<file path="src/rtl/pn_token_tx.sv">
// PN token initiator: buffers host tokens, serialises them, collects results.
// Optional pre-send structure check enabled by defining PN_STRUCT_CHECK_EN.
module pn_token_tx #(
    parameter int MAX_TOK = 12,
    parameter int TIMEOUT = 1024,
    parameter int TO_W    = 11
) (
    input  logic        clk,
    input  logic        rst_n,
    input  logic        load_valid,
    input  logic        load_operator,
    input  logic [2:0]  load_value,
    output logic        load_ready,
    input  logic        start,
    input  logic [1:0]  start_mode,
    output logic        busy,
    output logic        done,
    output logic        err,
    output logic [1:0]  err_code,
    output logic [1:0]  pn_mode,
    output logic        pn_operator,
    output logic [2:0]  pn_in,
    output logic        pn_in_valid,
    input  logic        pn_out_valid,
    input  logic [31:0] pn_out,
    output logic        res_valid,
    output logic [31:0] res_data,
    output logic [1:0]  res_idx
);
    localparam int CW = $clog2(MAX_TOK + 1);
    localparam int DW = CW + 1;

    typedef enum logic [2:0] {IDLE, CHECK, SEND, WAIT_RES, DONE} state_t;

    state_t          state, state_n;
    logic [CW-1:0]   cnt, cnt_n, idx, idx_n, cnt_ld;
    logic [1:0]      mode_q, mode_n;
    logic [2:0]      rcv, rcv_n, exp_res;
    logic [TO_W-1:0] tmr, tmr_n;
    logic [1:0]      ec_n, pn_mode_n;
    logic            pn_op_n, pn_iv_n, res_valid_n;
    logic [2:0]      pn_in_n;
    logic [31:0]     res_data_n;
    logic [1:0]      res_idx_n;
    logic            ld, len_ok;

    logic [MAX_TOK-1:0] tok_op;
    logic [2:0]         tok_val [MAX_TOK];

    assign load_ready = (state == IDLE) && (cnt < CW'(MAX_TOK));
    assign ld         = load_valid && load_ready;
    assign cnt_ld     = cnt + CW'(ld);
    assign busy       = (state != IDLE);
    assign done       = (state == DONE);
    assign err        = done && (err_code != 2'd0);
    assign exp_res    = mode_q[1] ? 3'd1 : 3'(cnt / CW'(3));

    always_comb begin
        if (start_mode[1]) begin
            len_ok = cnt_ld[0];
        end else begin
            len_ok = (cnt_ld >= CW'(3)) && (cnt_ld % CW'(3) == '0)
                  && (cnt_ld <= CW'(12));
        end
    end

`ifdef PN_STRUCT_CHECK_EN
    logic struct_ok;

    // Modes 2/3 scan operand/operator depth; modes 0/1 check slot positions.
    always_comb begin
        logic [CW-1:0] p;
        logic [DW-1:0] d;
        logic          bad;
        p   = '0;
        d   = '0;
        bad = 1'b0;
        for (int i = 0; i < MAX_TOK; i++) begin
            if (CW'(i) < cnt) begin
                if (mode_q[1]) begin
                    p = mode_q[0] ? CW'(i) : cnt - CW'(i + 1);
                    if (!tok_op[p]) begin
                        d = d + 1'b1;
                    end else if (d < DW'(2)) begin
                        bad = 1'b1;
                    end else begin
                        d = d - 1'b1;
                    end
                end else begin
                    p = CW'(i % 3);
                    if (tok_op[CW'(i)] != (p == (mode_q[0] ? CW'(2) : CW'(0))))
                        bad = 1'b1;
                end
            end
        end
        if (mode_q[1] && d != DW'(1)) bad = 1'b1;
        struct_ok = !bad;
    end
`endif

    always_comb begin
        state_n     = state;
        cnt_n       = cnt;
        idx_n       = idx;
        mode_n      = mode_q;
        rcv_n       = rcv;
        tmr_n       = tmr;
        ec_n        = err_code;
        pn_mode_n   = '0;
        pn_op_n     = 1'b0;
        pn_in_n     = '0;
        pn_iv_n     = 1'b0;
        res_valid_n = 1'b0;
        res_data_n  = res_data;
        res_idx_n   = res_idx;
        unique case (state)
            IDLE: begin
                cnt_n = cnt_ld;
                if (start) begin
                    mode_n = start_mode;
                    rcv_n  = '0;
                    tmr_n  = '0;
                    ec_n   = 2'd0;
                    idx_n  = CW'(1);
                    if (!len_ok) begin
                        state_n = DONE;
                        ec_n    = 2'd1;
                        cnt_n   = '0;
                    end else begin
`ifdef PN_STRUCT_CHECK_EN
                        state_n = CHECK;
`else
                        // An empty buffer means token 0 arrives this cycle.
                        state_n   = SEND;
                        pn_iv_n   = 1'b1;
                        pn_mode_n = start_mode;
                        pn_op_n   = (cnt == '0) ? load_operator : tok_op[0];
                        pn_in_n   = (cnt == '0) ? load_value : tok_val[0];
`endif
                    end
                end
            end
`ifdef PN_STRUCT_CHECK_EN
            CHECK: begin
                if (struct_ok) begin
                    state_n   = SEND;
                    pn_iv_n   = 1'b1;
                    pn_mode_n = mode_q;
                    pn_op_n   = tok_op[0];
                    pn_in_n   = tok_val[0];
                end else begin
                    state_n = DONE;
                    ec_n    = 2'd2;
                end
            end
`endif
            SEND: begin
                if (idx < cnt) begin
                    pn_iv_n = 1'b1;
                    pn_op_n = tok_op[idx];
                    pn_in_n = tok_val[idx];
                    idx_n   = idx + CW'(1);
                end else begin
                    state_n = WAIT_RES;
                    tmr_n   = '0;
                end
            end
            WAIT_RES: begin
                tmr_n = tmr + 1'b1;
                if (pn_out_valid) begin
                    res_valid_n = 1'b1;
                    res_data_n  = pn_out;
                    res_idx_n   = rcv[1:0];
                    rcv_n       = rcv + 3'd1;
                end
                if (pn_out_valid && rcv_n == exp_res) begin
                    state_n = DONE;
                end else if (tmr == TO_W'(TIMEOUT - 1)) begin
                    state_n = DONE;
                    ec_n    = 2'd3;
                end
            end
            DONE: begin
                state_n = IDLE;
                cnt_n   = '0;
            end
            default: state_n = IDLE;
        endcase
    end

    always_ff @(posedge clk or negedge rst_n) begin
        if (!rst_n) begin
            state       <= IDLE;
            cnt         <= '0;
            idx         <= '0;
            mode_q      <= '0;
            rcv         <= '0;
            tmr         <= '0;
            err_code    <= '0;
            pn_mode     <= '0;
            pn_operator <= 1'b0;
            pn_in       <= '0;
            pn_in_valid <= 1'b0;
            res_valid   <= 1'b0;
            res_data    <= '0;
            res_idx     <= '0;
        end else begin
            state       <= state_n;
            cnt         <= cnt_n;
            idx         <= idx_n;
            mode_q      <= mode_n;
            rcv         <= rcv_n;
            tmr         <= tmr_n;
            err_code    <= ec_n;
            pn_mode     <= pn_mode_n;
            pn_operator <= pn_op_n;
            pn_in       <= pn_in_n;
            pn_in_valid <= pn_iv_n;
            res_valid   <= res_valid_n;
            res_data    <= res_data_n;
            res_idx     <= res_idx_n;
        end
    end

    always_ff @(posedge clk or negedge rst_n) begin
        if (!rst_n) begin
            tok_op <= '0;
            for (int i = 0; i < MAX_TOK; i++) tok_val[i] <= '0;
        end else if (ld) begin
            tok_op[cnt]  <= load_operator;
            tok_val[cnt] <= load_value;
        end
    end
endmodule

</file>
<file path="config.mk">
export PLATFORM = ihp-sg13g2
export DESIGN_NAME = pn_token_tx
export DESIGN_NICKNAME = d
export VERILOG_FILES = /design/src/rtl/pn_token_tx.sv
export SDC_FILE = /design/constraint.sdc
export NUM_CORES = 1
export LEC_CHECK = 0
export BUFFER_PORTS_ARGS = -buffer_cell sg13g2_buf_4
export CAP_MARGIN = 20
export CORE_MARGIN = 20
export CORE_UTILIZATION = 55
export CTS_CLUSTER_SIZE = 4
export DETAILED_ROUTE_END_ITERATION = 6
export PLACE_DENSITY = 0.8
export SLEW_MARGIN = 30
export SYNTH_ARGS = -nofsm -noshare
export SYNTH_HDL_FRONTEND = slang
export SYNTH_SLANG_ARGS = --single-unit
</file>
<file path="constraint.sdc">
create_clock -name clk -period 1.6 [get_ports clk]
set_input_delay 0.16 -clock clk [delete_from_list [all_inputs] [get_ports clk]]
set_output_delay 0.16 -clock clk [all_outputs]
set_load 0.02 [all_outputs]
</file>
== Yosys cells after proc, flatten, opt, wreduce, memory -nomap -nowiden ==
Cells that the tools add are included.
Widths: inputs -> output; s select.

* Output and inout port bits: 48
* Memories kept: 0
* Memory bits (read-only): 0
* Input bits: 43
* RAM bits: 0
* Bits in registers: 119
* Latch bits: 0
* Word-level logic and storage cells: 136

* Multiplexer cells: 56
* Div/mod/pow operators: 2
* Order comparisons: 10
* Multiply operators: 0
* Shift operators: 0
* Bitwise logic cells: 2
* Eq/ne operators: 11
* Reduce and logical (&&, ||, !) cells: 24
* Add/sub/neg operators: 4

{| class="wikitable"
|+ Operator list
! kind !! number
|-
| $mux 3 || 16
|-
| $bwmux 36 || 1
|-
| $pmux 11 s3 || 1
|-
| $mux 11 || 2
|-
| $mux 4 || 4
|-
| $pmux 4 s2 || 2
|-
| $mux 1 || 13
|-
| $bmux 3 s4 || 1
|-
| $bwmux 12 || 1
|-
| $demux 3 s4 || 1
|-
| $mux 2 || 6
|-
| $pmux 3 s2 || 2
|-
| $add 11x1->11 const B || 1
|-
| $eq 11x10->1 const B || 1
|-
| $ge 5x5->1 const B || 2
|-
| $lt 4x5->1 const B || 2
|-
| $ne 2x2->1 const B || 5
|-
| $not 4->5 || 2
|-
| $pmux 3 s3 || 1
|-
| $reduce_and 3->1 || 3
|-
| $logic_and 1x1->1 || 8
|-
| $logic_not 4->1 || 2
|-
| $reduce_bool 2->1 || 4
|-
| $eq 3x2->1 const B || 2
|-
| other kinds (22) || 26
|}

== Longest topological paths before layout ==
Gate-level depths: netlist of the first run.

* Word-level depth: 12
* Depth in mapped cells: 10
* Gate-level depth less buffers: 8

== Worst setup path before layout of the first run ==
No wires, ideal clock.

* Path kind: reg2reg
* From: register state[1]
* To: register cnt[0]
* Cell stages (with the launch flop): 11
* Path buffers: 2
* Slack: 152 ps
* Data required time: 1473 ps
* Arrival time: 1321 ps
* Cell sequence: dfrbpq_1 > buf_8 > nor3_2 > inv_4 > nor2_2 > nand2_2 > mux4_1 > a21o_1 > buf_4 > a21o_1 > o21ai_1

* Word-level cells in the longest chain between the ends: 12

{| class="wikitable"
|+ Ends and longest elaborated chain
! what !! line !! source
|-
| from (decl) || 35 || <nowiki>state_t state, state_n;</nowiki>
|-
| from (signal assigned) || 208 || <nowiki>state <= state_n;</nowiki>
|-
| $logic_not 3->1 || 50, 116 ||
|-
| $logic_and 1x1->1 || 50 || <nowiki>assign load_ready = (state == IDLE) && (cnt < CW'(MAX_TOK));</nowiki>
|-
| $logic_and 1x1->1 || 51 || <nowiki>assign ld = load_valid && load_ready;</nowiki>
|-
| $add 4x1->4 || 52 || <nowiki>assign cnt_ld = cnt + CW'(ld);</nowiki>
|-
| $mod 4x2->4 || 62 || <nowiki>len_ok = (cnt_ld >= CW'(3)) && (cnt_ld % CW'(3) == '0)</nowiki>
|-
| $logic_not 4->1 || 62 ||
|-
| $logic_and 1x1->1 || 62 ||
|-
| $logic_and 1x1->1 || 63 || <nowiki>&& (cnt_ld <= CW'(12));</nowiki>
|-
| $mux 1 || 59 || <nowiki>if (start_mode[1]) begin</nowiki>
|-
| $mux 4 || 125 || <nowiki>if (!len_ok) begin</nowiki>
|-
| $mux 4 || 119 || <nowiki>if (start) begin</nowiki>
|-
| $pmux 4 s2 || 116 || <nowiki>unique case (state)</nowiki>
|-
| to (signal assigned) || 209 || <nowiki>cnt <= cnt_n;</nowiki>
|-
| to (decl) || 36 || <nowiki>logic [CW-1:0] cnt, cnt_n, idx, idx_n, cnt_ld;</nowiki>
|}

Parallel ways exist; a longest one is shown, timed or not.
A chain may end at the register's enable or synchronous reset.

== Worst setup path after layout of the first run ==
* From: register cnt[1]
* To: register pn_operator

* Word-level cells in the longest chain between the ends: 12

{| class="wikitable"
|+ Ends and longest elaborated chain
! what !! line !! source
|-
| $lt 4x4->1 || 50 ||
|-
| $logic_and 1x1->1 || 50 ||
|-
| $logic_and 1x1->1 || 51 ||
|-
| $add 4x1->4 || 52 ||
|-
| $mod 4x2->4 || 62 ||
|-
| $logic_not 4->1 || 62 ||
|-
| $logic_and 1x1->1 || 62 ||
|-
| $logic_and 1x1->1 || 63 ||
|-
| $mux 1 || 59 ||
|-
| $mux 1 || 125 ||
|-
| $mux 1 || 119 ||
|-
| $pmux 1 s2 (*) || 116 ||
|-
| named net pn_op_n || 41 || <nowiki>logic pn_op_n, pn_iv_n, res_valid_n;</nowiki>
|-
| to (signal assigned) || 216 || <nowiki>pn_operator <= pn_op_n;</nowiki>
|-
| to (decl) || 21 || <nowiki>output logic pn_operator,</nowiki>
|}

Mark *: on every way through the listed nets, which the timed path passes. The rest lies on a longest branch.

==> run summary, run 1 <==
Sequential elements use a little under three fifths of the synthesized area. The chip height came out at approximately 180 um. The sum of net half-perimeters after detailed placement came out at approximately 15,000 um.

The cell area after layout came out at 13,540 um2. Of all cell types, the one taking the most synthesized area is sg13g2_dfrbpq_1. The horizontal die dimension came out at around 180 um. TritonCTS built the clock tree. The timing-limited maximum frequency came out at between 0.6 and 0.7 GHz. The count of nets left with antenna violations once routing finished came out at 0. In this run the worst hold path is classified as in -> reg. Tracing the worst setup path back leads to its startpoint at cnt[1].

The source-to-sink clock delay at the later pin of the worst-skew pair is 0.43 ns. The footprint of the multi-input gates came out at about 4200 um2. The max-slew violation total from the final report came out at 0. The final estimated routing congestion in global placement came out at just over 0.5. Of the cells placed in the final design, the portion with a size suffix greater than 1 is approximately 22%. The final reports fail on max-fanout violations. The area of the die is 31,560 um2. The final route contains between 4,000 and 5,000 vias. For the worst setup path, the data arrival time is 1.81 ns. For the final routed database, the setup TNS stands at 0 ns.

The overall track demand over capacity in global routing came out at 9.872%. By area the synthesized netlist is led by sg13g2_dfrbpq_1 55%, sg13g2_mux2_1 16%, sg13g2_mux4_1 4.8%. Setup repair after global routing left no endpoint under its margin.

The total power is roughly 12 mW. For the pin with the worst max-slew slack, the measured transition is roughly 0.32 ns. The setup slack of the critical path after layout came out at ~0.089 ns. Entering global routing, the biggest net connects 17 pins. On the final layout, the worst clock skew is around 0.012 ns. The synthesized design devotes to its leading area cell type about 55% of total area.

For this design, the sink count on the clock tree is between 100 and 150. The warning count from the yosys run came out at 1. Counting the buffers created by CTS gives between 40 and 50.

The max-fanout violation count is 1. The tree is rooted in a sg13g2_buf_4. The post-synthesis cell count came out at 492. The number of design-rule violations left by the first detailed-router iteration is ~320. The via density per instance came out at about 6.5. The count of unique library cells instantiated by Yosys is 35. The initial cell density of the core came out at 57.37%. The area used by sequential logic in the layout is just under 6000 um2. Compared with the post-synthesis result, the final layout area differs by 29.98%. The layout has around 700 filler cells.

The number of DRC violations after detailed routing is 0. The cell area that synthesis handed to floorplanning was 10,420 um2. The relative slew slack is between 80 and 90%. The post-layout net count is approximately 750. The critical path required time is roughly 1.9 ns. The count of pins on the block boundary is just over 90. The tightest hold path in the finished design has a slack of 0.03133 ns. STA classifies the critical path endpoint as a flip-flop.

The area of the core came out at 18,160 um2. The clock-pin slew of the registers on the worst-case setup and hold paths is 0.04 ns. The setup path with the least slack is of type reg -> reg. After layout, the minimum clock period comes to 1.511 ns. The total count of hold-check failures in the final report came out at 0. The first detailed-routing pass ran for 5 iterations. The total of flip-flops plus latches after synthesis is approximately 120. The deepest level of the CTS H-tree is 5.

The kind of start point of the critical path is a flip-flop. The flow ran to the end, but the final reports show violations. The total of endpoints with negative setup slack in the final report came out at 0. Dividing the detail-routed wire length by the instance count gives ~32 um. The part of the cycle the worst path needs came out at 94.45%. The standard-cell row count came out at 35. The via count of the first global-routing pass is 4,905.

Tap insertion was completed with 0 tapcells. The routed wire length is about 23,000 um. The worst register-to-register path begins at cnt[1]. The power density over the cells is just under 900 nW/um2. The number of antenna diodes in the final layout is 0.

The global-route congestion overflow total came out at 0. The synthesized net count is approximately 540. The number of max-cap violations came out at 0. Summing all placed instances gives a cell area of between 10,000 and 15,000 um2. The average footprint of a synthesized cell came out at about 21 um2. The maximum number of buffers from clock root to sink came out at 3.

Prior to clock tree synthesis, the placed netlist has a worst setup slack of roughly 0.068 ns. The peak supply drop is 11.39 mV. The startpoint identified for the worst hold timing path is start_mode[1]. The leakage component of the power is between 400 and 500 nW. Along the worst path, the maximum fanout reaches 8. The number of I/O port buffers came out at 90. The initial antenna violation count is 0. The first global-routing pass estimated about 35,000 um of wire.
## metrics by stage
stage                     instances  utilization (%)
after detailed placement        617            65.81
after CTS                       715            74.34
after global placement          617            65.81
after floorplan                 492                -
after global routing            719            74.58
final                           719            74.58
## cells by family after synthesis
logic type,share of synthesized area (%)
buf+inv,3.831
compound gates,6.997
xor+xnor,0.9751
simple gates,11.95
flops,55.48
mux,20.77
## report_power, final
group,total (mW),internal [mW],switching [mW]
combinational,3.51,1.87,1.64
clock,2.45,1.50,0.953
sequential,5.76,5.32,0.434
total,11.7,8.69,3.02
## synth_stat cells
library cell and number:
sg13g2_a21o_1 9, sg13g2_a21oi_1 16, sg13g2_a221oi_1 5, sg13g2_a22oi_1 9
sg13g2_and2_1 11, sg13g2_and3_1 5, sg13g2_and4_1 1, sg13g2_buf_1 28
sg13g2_buf_2 5, sg13g2_buf_4 1, sg13g2_buf_8 2, sg13g2_dfrbpq_1 118
sg13g2_inv_1 13, sg13g2_inv_2 1, sg13g2_inv_4 1, sg13g2_mux2_1 92
sg13g2_mux4_1 13, sg13g2_nand2_1 25, sg13g2_nand2_2 3, sg13g2_nand2b_1 10
sg13g2_nand3_1 11, sg13g2_nand3b_1 5, sg13g2_nand4_1 1, sg13g2_nor2_1 39
sg13g2_nor2_2 2, sg13g2_nor2b_1 7, sg13g2_nor3_1 8, sg13g2_nor3_2 1
sg13g2_nor4_1 5, sg13g2_nor4_2 2, sg13g2_o21ai_1 33, sg13g2_or2_1 2
sg13g2_or4_1 1, sg13g2_xnor2_1 2, sg13g2_xor2_1 5
## metal layers
| layer | wire (um) | global-route usage (%) |
|---|---|---|
| Metal2 | 12110 | 25.52 |
| Metal3 | 9867 | 14.71 |
| Metal4 | 948 | 0.6083 |
| Metal5 | 18 | 0 |
## placed cells by master (no fill, tap or decap), types with 9 or more instances in the layout
master | synthesis | final
sg13g2_mux4_1 | 13 | 13
sg13g2_a21o_1 | 9 | 9
sg13g2_a21oi_1 | 16 | 16
sg13g2_mux2_1 | 92 | 92
sg13g2_nand2_1 | 25 | 25
sg13g2_nor2_1 | 39 | 39
sg13g2_buf_4 | 1 | 123
sg13g2_buf_8 | 2 | 17
sg13g2_nand3_1 | 11 | 11
sg13g2_and2_1 | 11 | 11
sg13g2_nand2b_1 | 10 | 10
sg13g2_a22oi_1 | 9 | 9
sg13g2_dlygate4sd3_1 | 0 | 39
sg13g2_inv_1 | 13 | 23
sg13g2_buf_1 | 28 | 67
sg13g2_o21ai_1 | 33 | 33
sg13g2_dfrbpq_1 | 118 | 118
## worst paths after layout
| check | endpoint | slack [ns] | cells past startpoint |
|---|---|---|---|
| worst max register to register | pn_operator | 0.09 | 8 |
| worst min register to register | tmr[3] | 0.31 | 2 |
| max in group asynchronous | res_data[23] | 0.74 | 4 |
| worst min-delay path | cnt[1] | 0.03 | 4 |
| worst max-delay path | pn_operator | 0.09 | 8 |
| min in group asynchronous | tok_val[25] | 0.33 | 2 |
## worst max-delay path, stage by stage (launching register included)
cell and delay, ns:
sg13g2_dfrbpq_1 0.28, sg13g2_buf_1 0.18, sg13g2_nor2b_1 0.19, sg13g2_o21ai_1 0.08
sg13g2_a21oi_1 0.11, sg13g2_nor4_1 0.07, sg13g2_a21o_1 0.19, sg13g2_nor2_2 0.16
sg13g2_a21o_1 0.14
## timing repair
action / 4_1_cts / 5_1_grt
endpoints found under the hold margin: 55 / 0
gates resized for setup: 0 / 4
setup endpoints to repair: 0 / 18
hold buffers: 39 / 0
setup buffers: 0 / 4
## state kept, by name, summed over array words and instances (netlist names), 4 cells and up
signal    cells
tmr          11
cnt           4
tok_op       12
idx           4
tok_val      36
res_data     32
## layout make-up
cell class              count  area share (%)
clock inverters            10          0.4019
inverters                  15          0.6564
clock buffers              49           6.323
multi-input cells         323           31.36
repair buffers            204           18.58
flip-flops and latches    118           42.68
Note: power is estimated with default switching activity, not from simulation.
==> run 2, diff against run 1 <==
--- a/config.mk
+++ b/config.mk
@@ -11,7 +11,7 @@
 export CORE_UTILIZATION = 55
 export CTS_CLUSTER_SIZE = 4
 export DETAILED_ROUTE_END_ITERATION = 6
-export PLACE_DENSITY = 0.8
+export PLACE_DENSITY = 0.79
 export SLEW_MARGIN = 30
 export SYNTH_ARGS = -nofsm -noshare
 export SYNTH_HDL_FRONTEND = slang
==> run 2 against run 1 <==
Against the previous run:
- sequential power hardly changed
- non-clock buffer count is 9 lower
- the flow still finishes with violations (max-fanout violations)
- register-to-register slack hardly changed
- clock-buffer cell count stayed put
- global-route usage is 0.054 points lower
- critical path depth stayed put
- power is 0.50% lower
- setup slack worse by 0.0016 ns
- largest power group unchanged
- combinational power is 1% lower
- first-iteration DRC count is 8.6% lower
- flip-flop and latch count stayed put
- critical endpoint is now pn_in[1]
==> run summary, run 2 (same netlist as run 1, synthesis figures left out) <==
The max-slew violation total from the final report is 0 (unchanged). The largest fanout on the critical path came out at 6 (was 8). The standard cell with the maximum stage delay on the critical path is sg13g2_dfrbpq_1 (unchanged). The number of I/O port buffers came out at 90 (unchanged). The maximum number of buffers from clock root to sink came to 3 (unchanged). The total count of hold-check failures in the final report came out at 0 (unchanged). The final critical delay including setup and external delays came out at 1.513 ns (was 1.511 ns). The tap cell count came out at 0 (unchanged). The initial antenna violation count is 0 (unchanged). Most frequent cells in the layout: 123 x sg13g2_buf_4, 118 x sg13g2_dfrbpq_1, 92 x sg13g2_mux2_1, 53 x sg13g2_buf_1, 41 x sg13g2_dlygate4sd3_1 (was 123 x sg13g2_buf_4, 118 x sg13g2_dfrbpq_1, 92 x sg13g2_mux2_1, 67 x sg13g2_buf_1). The master cell of the clock root buffer is sg13g2_buf_4 (unchanged). The area of the die is 31,560 um2 (unchanged). The total instance count after detailed placement came to 610 (was 617). The final estimated routing congestion in global placement is 0.5020 (was 0.5052). The most congested layer reported by global routing was Metal2 (unchanged). The critical hold path startpoint is load_valid (was start_mode[1]). The logic depth of the worst path, buffers included came to 8 (unchanged).

The worst-case reg-to-reg path depth is 8 (unchanged). The pin count of the biggest net entering global routing is 17 (unchanged). The slew at the pin closest to its max-slew limit is 0.3435 ns (was 0.3244 ns).

The post-layout net count came out at 745 (was 754). The fraction of layout cells with a size suffix above 1 came out at 22.54% (was 21.97%). The via density per instance came out at 6.501 (was 6.540). The terminus of the critical flop-to-flop path is pn_in[1] (was pn_operator). The final cell count without fillers was 710 (was 719). The number of DRC violations after detailed routing is 0 (unchanged). Violated checks: max-fanout violations (unchanged). The number of buffers added for setup after CTS is 0 (unchanged). The count of pins on the block boundary is 91 (unchanged). The routed wire length is 22,780 um (was 22,940 um). Outcome: finished, violations left (unchanged). The sum of negative setup slack is 0 ns (unchanged). The placed cell area came out at 11,900 um2 (was 11,950 um2).

The category of the most critical setup path is reg -> reg (unchanged). The via count of the first global-routing pass is 4,898 (was 4,905). The detailed-routing iteration count for the pre-antenna-repair pass is 4 (was 5). The Metal3 track utilization from global routing came out at 14.92% (was 14.71%). The number of max-cap violations came out at 0 (unchanged). The peak supply drop came out at 9.028 mV (was 11.39 mV). The total of endpoints with negative setup slack in the final report is 0 (unchanged). The global-route congestion overflow total is 0 (unchanged). The Metal2 track utilization from global routing came to 24.96% (was 25.52%). The critical path required time is 1.90 ns (about the same). The area of the core was 18,160 um2 (unchanged). The wire length of the first global-routing pass is 35,050 um (was 35,160 um). The count of nets left with antenna violations after detail routing is 0 (unchanged). The startpoint of the worst setup timing path is state[0] (was cnt[1]). The deepest level of the CTS H-tree is 5 (unchanged). The register bank with the most flops was tok_val (unchanged). The final setup skew came out at 0.01292 ns (was 0.01170 ns). The global routing Metal4 resource utilization is 0.6518% (was 0.6083%).

Registers with the most flip-flops: tok_val x36, res_data x32, tok_op x12 (unchanged). The cell area after layout came out at 13,480 um2 (was 13,540 um2). The total vias in the final route came to 4,616 (was 4,702). The TritonCTS clock tree is done (unchanged).

Critical path cell sequence: nor3_2, buf_2, nand3b_1, o21ai_1, nor4_1, a21o_1, nor2_2, a21o_1 (was buf_1, nor2b_1, o21ai_1, a21oi_1, nor4_1, a21o_1, nor2_2, a21o_1). The part of the cycle the worst path needs came out at 94.55% (was 94.45%). The most prevalent standard cell on the critical path is sg13g2_a21o_1 (unchanged). The chip height is 177.6 um (unchanged). The worst setup path endpoint is pn_in[1] (was pn_operator). The clock-pin slew of the registers on the worst-case setup and hold paths came to 0.04 ns (about the same). The detail-routed net length per standard cell is 32.09 um (was 31.91 um). The growth of design area from synthesis to finish is 29.37% (was 29.98%).

The critical path's largest stage delay came out at 0.22 ns (was 0.28 ns). The clock buffer count from CTS came out at 49 (unchanged). The final antenna diode count is 0 (unchanged). The power density over the cells was 864.9 nW/um2 (was 865.2 nW/um2).

The standard-cell row count came out at 35 (unchanged). The startpoint of the worst register-to-register path is state[0] (was cnt[1]). The source-to-sink clock delay at the later pin of the worst-skew pair is 0.43 ns (about the same). The category of cells accounting for the largest share of critical-path delay is simple AND/OR/NAND/NOR gates (was compound AO/OA/AOI/OAI gates). The timing-limited maximum frequency is 0.6610 GHz (was 0.6617 GHz).

The leakage component of the power came to 414.8 nW (was 409.7 nW). The kind of start point of the critical path is a flip-flop (unchanged). The number of clock sinks was 118 (unchanged). The register-to-register setup slack came to 0.09 ns (about the same).

The horizontal die dimension is 177.6 um (unchanged). The flip-flop count of the largest register, all copies and words added came out at 36 (unchanged). The number of design-rule violations left by the first detailed-router iteration came to 288 (was 315).

The total buffers and inverters traversed by the critical path came to 1 (unchanged). The kind of end point of the critical path was a flip-flop (unchanged). The max-fanout violation count was 1 (unchanged).

The filler cell count in the final layout is 695 (was 702). The relative slew slack is 86.30% (was 87.06%). The sum of net half-perimeters after detailed placement is 15,170 um (was 15,430 um). The initial cell density of the core came out at 57.37% (unchanged).

The data arrival time of the worst path is 1.81 ns (about the same). The core occupancy in the finished layout came out at 74.23% (was 74.58%). The type of the worst min-delay path is in -> reg (unchanged).

RSZ-0062 raised after global routing: false (unchanged). The overall track demand over capacity in global routing came out at 9.819% (was 9.872%). The leading cell type in the layout, fill and taps excluded was sg13g2_buf_4 (unchanged).
## run 2: cell count changes in the layout (fill, tap and decap cells not counted)
cell,previous run,this run
sg13g2_buf_8,17,16
sg13g2_buf_2,7,11
sg13g2_buf_1,67,53
sg13g2_nor3_1,7,8
sg13g2_dlygate4sd3_1,39,41
sg13g2_nor3_2,2,1
## run 2: worst register-to-register path: stages (launching register included)
cell and delay (ns):
sg13g2_dfrbpq_1 0.22, sg13g2_nor3_2 0.15, sg13g2_buf_2 0.15, sg13g2_nand3b_1 0.14, sg13g2_o21ai_1 0.17, sg13g2_nor4_1 0.08, sg13g2_a21o_1 0.18, sg13g2_nor2_2 0.16
sg13g2_a21o_1 0.15
## run 2: layout make-up
class / count / area (um2) / area share (%)
sequential: 118 / 5781 / 42.88
inverter: 15 / 88.91 / 0.6595
multi-input combinational: 323 / 4240 / 31.45
clock buffer: 49 / 856.4 / 6.353
timing repair buffer: 195 / 2460 / 18.25
clock inverter: 10 / 54.43 / 0.4038
## run 2: stage by stage
step	worst slack, ns	total power [mW]	hold slack [ns]
floorplan	0.1525	7.863	0.2465
global placement	0.1703	8.973	0.2900
detailed placement	0.1081	9.076	0.3017
CTS	0.08971	11.55	0.09905
global route	0.01648	12.13	0.1325
finish	0.08721	11.66	0.1240
## run 2: worst min path at each step
stage | to | slack, ns | depth (start not counted)
global placement | tmr[5] | 0.29 | 2
finish | cnt[0] | 0.12 | 5
floorplan | pn_mode[0] | 0.25 | 1
detailed placement | err_code[1] | 0.30 | 2
CTS | cnt[0] | 0.1 | 5
global route | cnt[0] | 0.13 | 5
## run 2: report_power, final
part	total [mW]	internal [mW]	switching, mW
clock network	2.43	1.50	0.930
registers	5.77	5.33	0.448
logic	3.46	1.84	1.61
total	11.7	8.67	2.99
## run 2: per-layer routing
metal   routed length [um]  part of all wire [%]
Metal5                  17                 0.075
Metal4                1034                   4.5
Metal3                9952                    44
Metal2               11780                    52
## run 2: timing repair
item                       CTS  global route
setup endpoints to repair    0             9
hold endpoints to repair    57             0
hold buffers                41             0
resized for setup            0             2
==> run 3, diff against run 2 <==
==> constraint.sdc (replaced) <==
create_clock -name clk -period 1.6 [get_ports clk]
set_input_delay 0.32 -clock clk [delete_from_list [all_inputs] [get_ports clk]]
set_output_delay 0.32 -clock clk [all_outputs]
set_load 0.02 [all_outputs]
==> run 3 against run 2 <==
Against the previous run:
- the run still ends with max-fanout violations unresolved
- flip-flop and latch count unchanged
- setup slack gained 0.00064 ns
- critical path depth stayed put
- final area down 4.5%
- routed wire length down 12%
- global-route usage decreased by 1.2 points
- register-to-register slack about the same
- final cell count fell by 5.2%
- highest routed layer is now Metal4
==> run summary, run 3 (same netlist as run 1, synthesis figures left out) <==
The total vias in the final route came out at 4,312 (was 4,616). The number of clock sinks came out at 118 (unchanged). The area of the core is 18,160 um2 (unchanged). The clock buffer count from CTS came out at 49 (unchanged). The clock-pin slew of the registers on the worst-case setup and hold paths came out at 0.04 ns (about the same).

The leakage component of the power came out at 433.0 nW (was 414.8 nW). The internal power summed over all cells was 8.639 mW (was 8.669 mW). The number of max-cap violations is 0 (unchanged). The area of the die came to 31,560 um2 (unchanged). The relative slew slack is 87.64% (was 86.30%). The part of the cycle the worst path needs came out at 94.51% (was 94.55%).

The total buffers and inverters traversed by the critical path came out at 1 (unchanged). The post-layout net count came out at 708 (was 745). The sequential power share was 49.9% (was 49.5%).

The growth of design area from synthesis to finish is 23.49% (was 29.37%). The pin count of the biggest net entering global routing is 17 (unchanged). The sum of net half-perimeters after detailed placement is 15,160 um (was 15,170 um). The kind of end point of the critical path is a flip-flop (unchanged).

The wire length of the first global-routing pass is 31,330 um (was 35,050 um). The TritonCTS clock tree is done (unchanged). Violated checks: max-fanout violations (unchanged). The register bank with the most flops is tok_val (unchanged). The share of power burned in combinational logic is 29.1% (was 29.6%). The total count of hold-check failures in the final report came out at 0 (unchanged). The leading cell type in the layout, fill and taps excluded is sg13g2_buf_4 (unchanged). The source-to-sink clock delay at the later pin of the worst-skew pair came to 0.42 ns (was 0.43 ns). The timing-limited maximum frequency came out at 0.6613 GHz (was 0.6610 GHz). The horizontal die dimension was 177.6 um (unchanged).

The count of pins on the block boundary came out at 91 (unchanged). The part of the total power dissipated in the clock network came out at 20.9% (was 20.8%). The detail-routed net length per standard cell came out at 29.66 um (was 32.09 um). The detailed-routing iteration count for the pre-antenna-repair pass came to 4 (unchanged). Most frequent cells in the layout: 124 x sg13g2_buf_4, 117 x sg13g2_dfrbpq_1, 92 x sg13g2_mux2_1, 57 x sg13g2_buf_1, 38 x sg13g2_nor2_1 (was 123 x sg13g2_buf_4, 118 x sg13g2_dfrbpq_1, 92 x sg13g2_mux2_1, 53 x sg13g2_buf_1, 41 x sg13g2_dlygate4sd3_1).

RSZ-0062 raised after global routing: false (unchanged). The max-slew violation total from the final report came out at 0 (unchanged). The switching portion of total power is 24.71% (was 25.65%). The maximum number of buffers from clock root to sink is 3 (unchanged). The category of cells accounting for the largest share of critical-path delay is compound AO/OA/AOI/OAI gates (was simple AND/OR/NAND/NOR gates). The number of I/O port buffers came out at 90 (unchanged). The largest fanout on the critical path is 6 (unchanged). The kind of start point of the critical path is a flip-flop (unchanged). The standard-cell row count came to 35 (unchanged). Registers with the most flip-flops: tok_val x36, res_data x32, tok_op x12 (unchanged). The final setup skew came out at 0.01145 ns (was 0.01292 ns). The category of the most critical setup path is reg -> reg (unchanged). The net switching component of the power is 2.835 mW (was 2.990 mW). The power density over the cells came out at 891.7 nW/um2 (was 864.9 nW/um2).

The peak supply drop came out at 12.34 mV (was 9.028 mV). The initial cell density of the core is 57.37% (unchanged). The via density per instance is 6.407 (was 6.501). The final antenna diode count is 0 (unchanged). The type of the worst min-delay path was in -> reg (unchanged). The data arrival time of the worst path came out at 1.81 ns (about the same). The slew at the pin closest to its max-slew limit is 0.3098 ns (was 0.3435 ns). Critical path cell sequence: nor3_2, buf_1, nand2_2, a21oi_1, mux4_1, a21o_1, nor2_2, a21o_1 (was nor3_2, buf_2, nand3b_1, o21ai_1, nor4_1, a21o_1, nor2_2, a21o_1). The critical path's largest stage delay is 0.19 ns (was 0.22 ns). The flip-flop count of the largest register, all copies and words added is 36 (unchanged). The tap cell count came out at 0 (unchanged). The sum of negative setup slack is 0 ns (unchanged).

The global-route congestion overflow total was 0 (unchanged). The total of endpoints with negative setup slack in the final report is 0 (unchanged). The core occupancy in the finished layout came out at 70.85% (was 74.23%).

Outcome: finished, violations left (unchanged). The max-fanout violation count is 1 (unchanged). The total power was 11.47 mW (was 11.66 mW). The critical path required time came out at 1.90 ns (about the same). The routed wire length came out at 19,960 um (was 22,780 um).

The final critical delay including setup and external delays came out at 1.512 ns (was 1.513 ns). The fraction of layout cells with a size suffix above 1 was 24.22% (was 22.54%). The final estimated routing congestion in global placement is 0.5081 (was 0.5020). The initial antenna violation count is 0 (unchanged). The number of design-rule violations left by the first detailed-router iteration came out at 213 (was 288). The standard cell with the maximum stage delay on the critical path was sg13g2_dfrbpq_1 (unchanged).

The most prevalent standard cell on the critical path is sg13g2_a21o_1 (unchanged). The deepest level of the CTS H-tree came out at 5 (unchanged). The number of DRC violations after detailed routing came out at 0 (unchanged).

The master cell of the clock root buffer is sg13g2_buf_4 (unchanged). The count of nets left with antenna violations after detail routing came to 0 (unchanged). The via count of the first global-routing pass came out at 4,515 (was 4,898). The chip height is 177.6 um (unchanged). The overall track demand over capacity in global routing is 8.663% (was 9.819%).
==> run 3: cell types whose count changed in the layout (fill, tap and decap cells not counted), sizes merged <==
cell | previous run | this run
buf | 203 | 207
dlygate4sd3 | 41 | 0
==> run 3: worst paths after layout <==
kind / from / endpoint / slack, ns / cells after the start
worst min-delay path: start_mode[0] / pn_mode[0] / 0.05 / 2
worst max-delay path: state[1] / pn_in[2] / 0.09 / 8
worst max register to register: state[1] / pn_in[2] / 0.09 / 8
max in group asynchronous: rst_n / res_data[24] / 0.95 / 3
min in group asynchronous: rst_n / tok_val[5] / 0.23 / 2
worst min register to register: tmr[5] / tmr[5] / 0.31 / 2
==> run 3: area by class of cell <==
type	instances	area [um2]
clock buffers	49	856.4
fillers	771	5294
repair buffers	158	1840
clock inverters	10	54.43
multi-input cells	323	4246
flip-flops and latches	118	5782
inverters	15	88.91
==> run 3: power groups by stage <==
| stage | sequential (mW) | combinational [mW] | clock (mW) |
|---|---|---|---|
| 3_3_place_gp | 5.73 | 3.25 | 0 |
| 6_report | 5.73 | 3.34 | 2.40 |
| 4_1_cts | 5.73 | 3.33 | 2.41 |
| 5_1_grt | 5.81 | 3.59 | 2.58 |
| 3_5_place_dp | 5.77 | 3.30 | 0 |
| 2_1_floorplan | 5.85 | 2.01 | 0 |
==> run 3: repair_timing <==
action,in CTS,in global routing
setup endpoints to repair,0,11
gates resized for setup,0,5
hold buffers,0,0
setup buffers,0,2
==> run 3: worst register-to-register path, stage delays in order, from the launching register on <==
cell	delay, ns
sg13g2_dfrbpq_1	0.19
sg13g2_nor3_2	0.14
sg13g2_buf_1	0.18
sg13g2_nand2_2	0.16
sg13g2_a21oi_1	0.11
sg13g2_mux4_1	0.19
sg13g2_a21o_1	0.19
sg13g2_nor2_2	0.11
sg13g2_a21o_1	0.13
==> run 3: metrics by stage <==
step | hold WS, ns | cell area (um2) | instances | worst slack, ns
finish | 0.04579 | 12870 | 673 | 0.08785
global route | 0.01014 | 12870 | 673 | 0.00007994
CTS | 0.02988 | 12840 | 671 | 0.005218
detailed placement | 0.3102 | 11930 | 612 | 0.06620
global placement | 0.2923 | 11930 | 612 | 0.1270
floorplan | 0.2761 | 10420 | 492 | 0.1525
==> run 3: per-layer routing <==
layer	share of wire [%]	track usage [%]	wire [um]
Metal5	0	0	0
Metal2	51	21.22	10260
Metal3	47	14.22	9314
Metal4	2.0	0	392
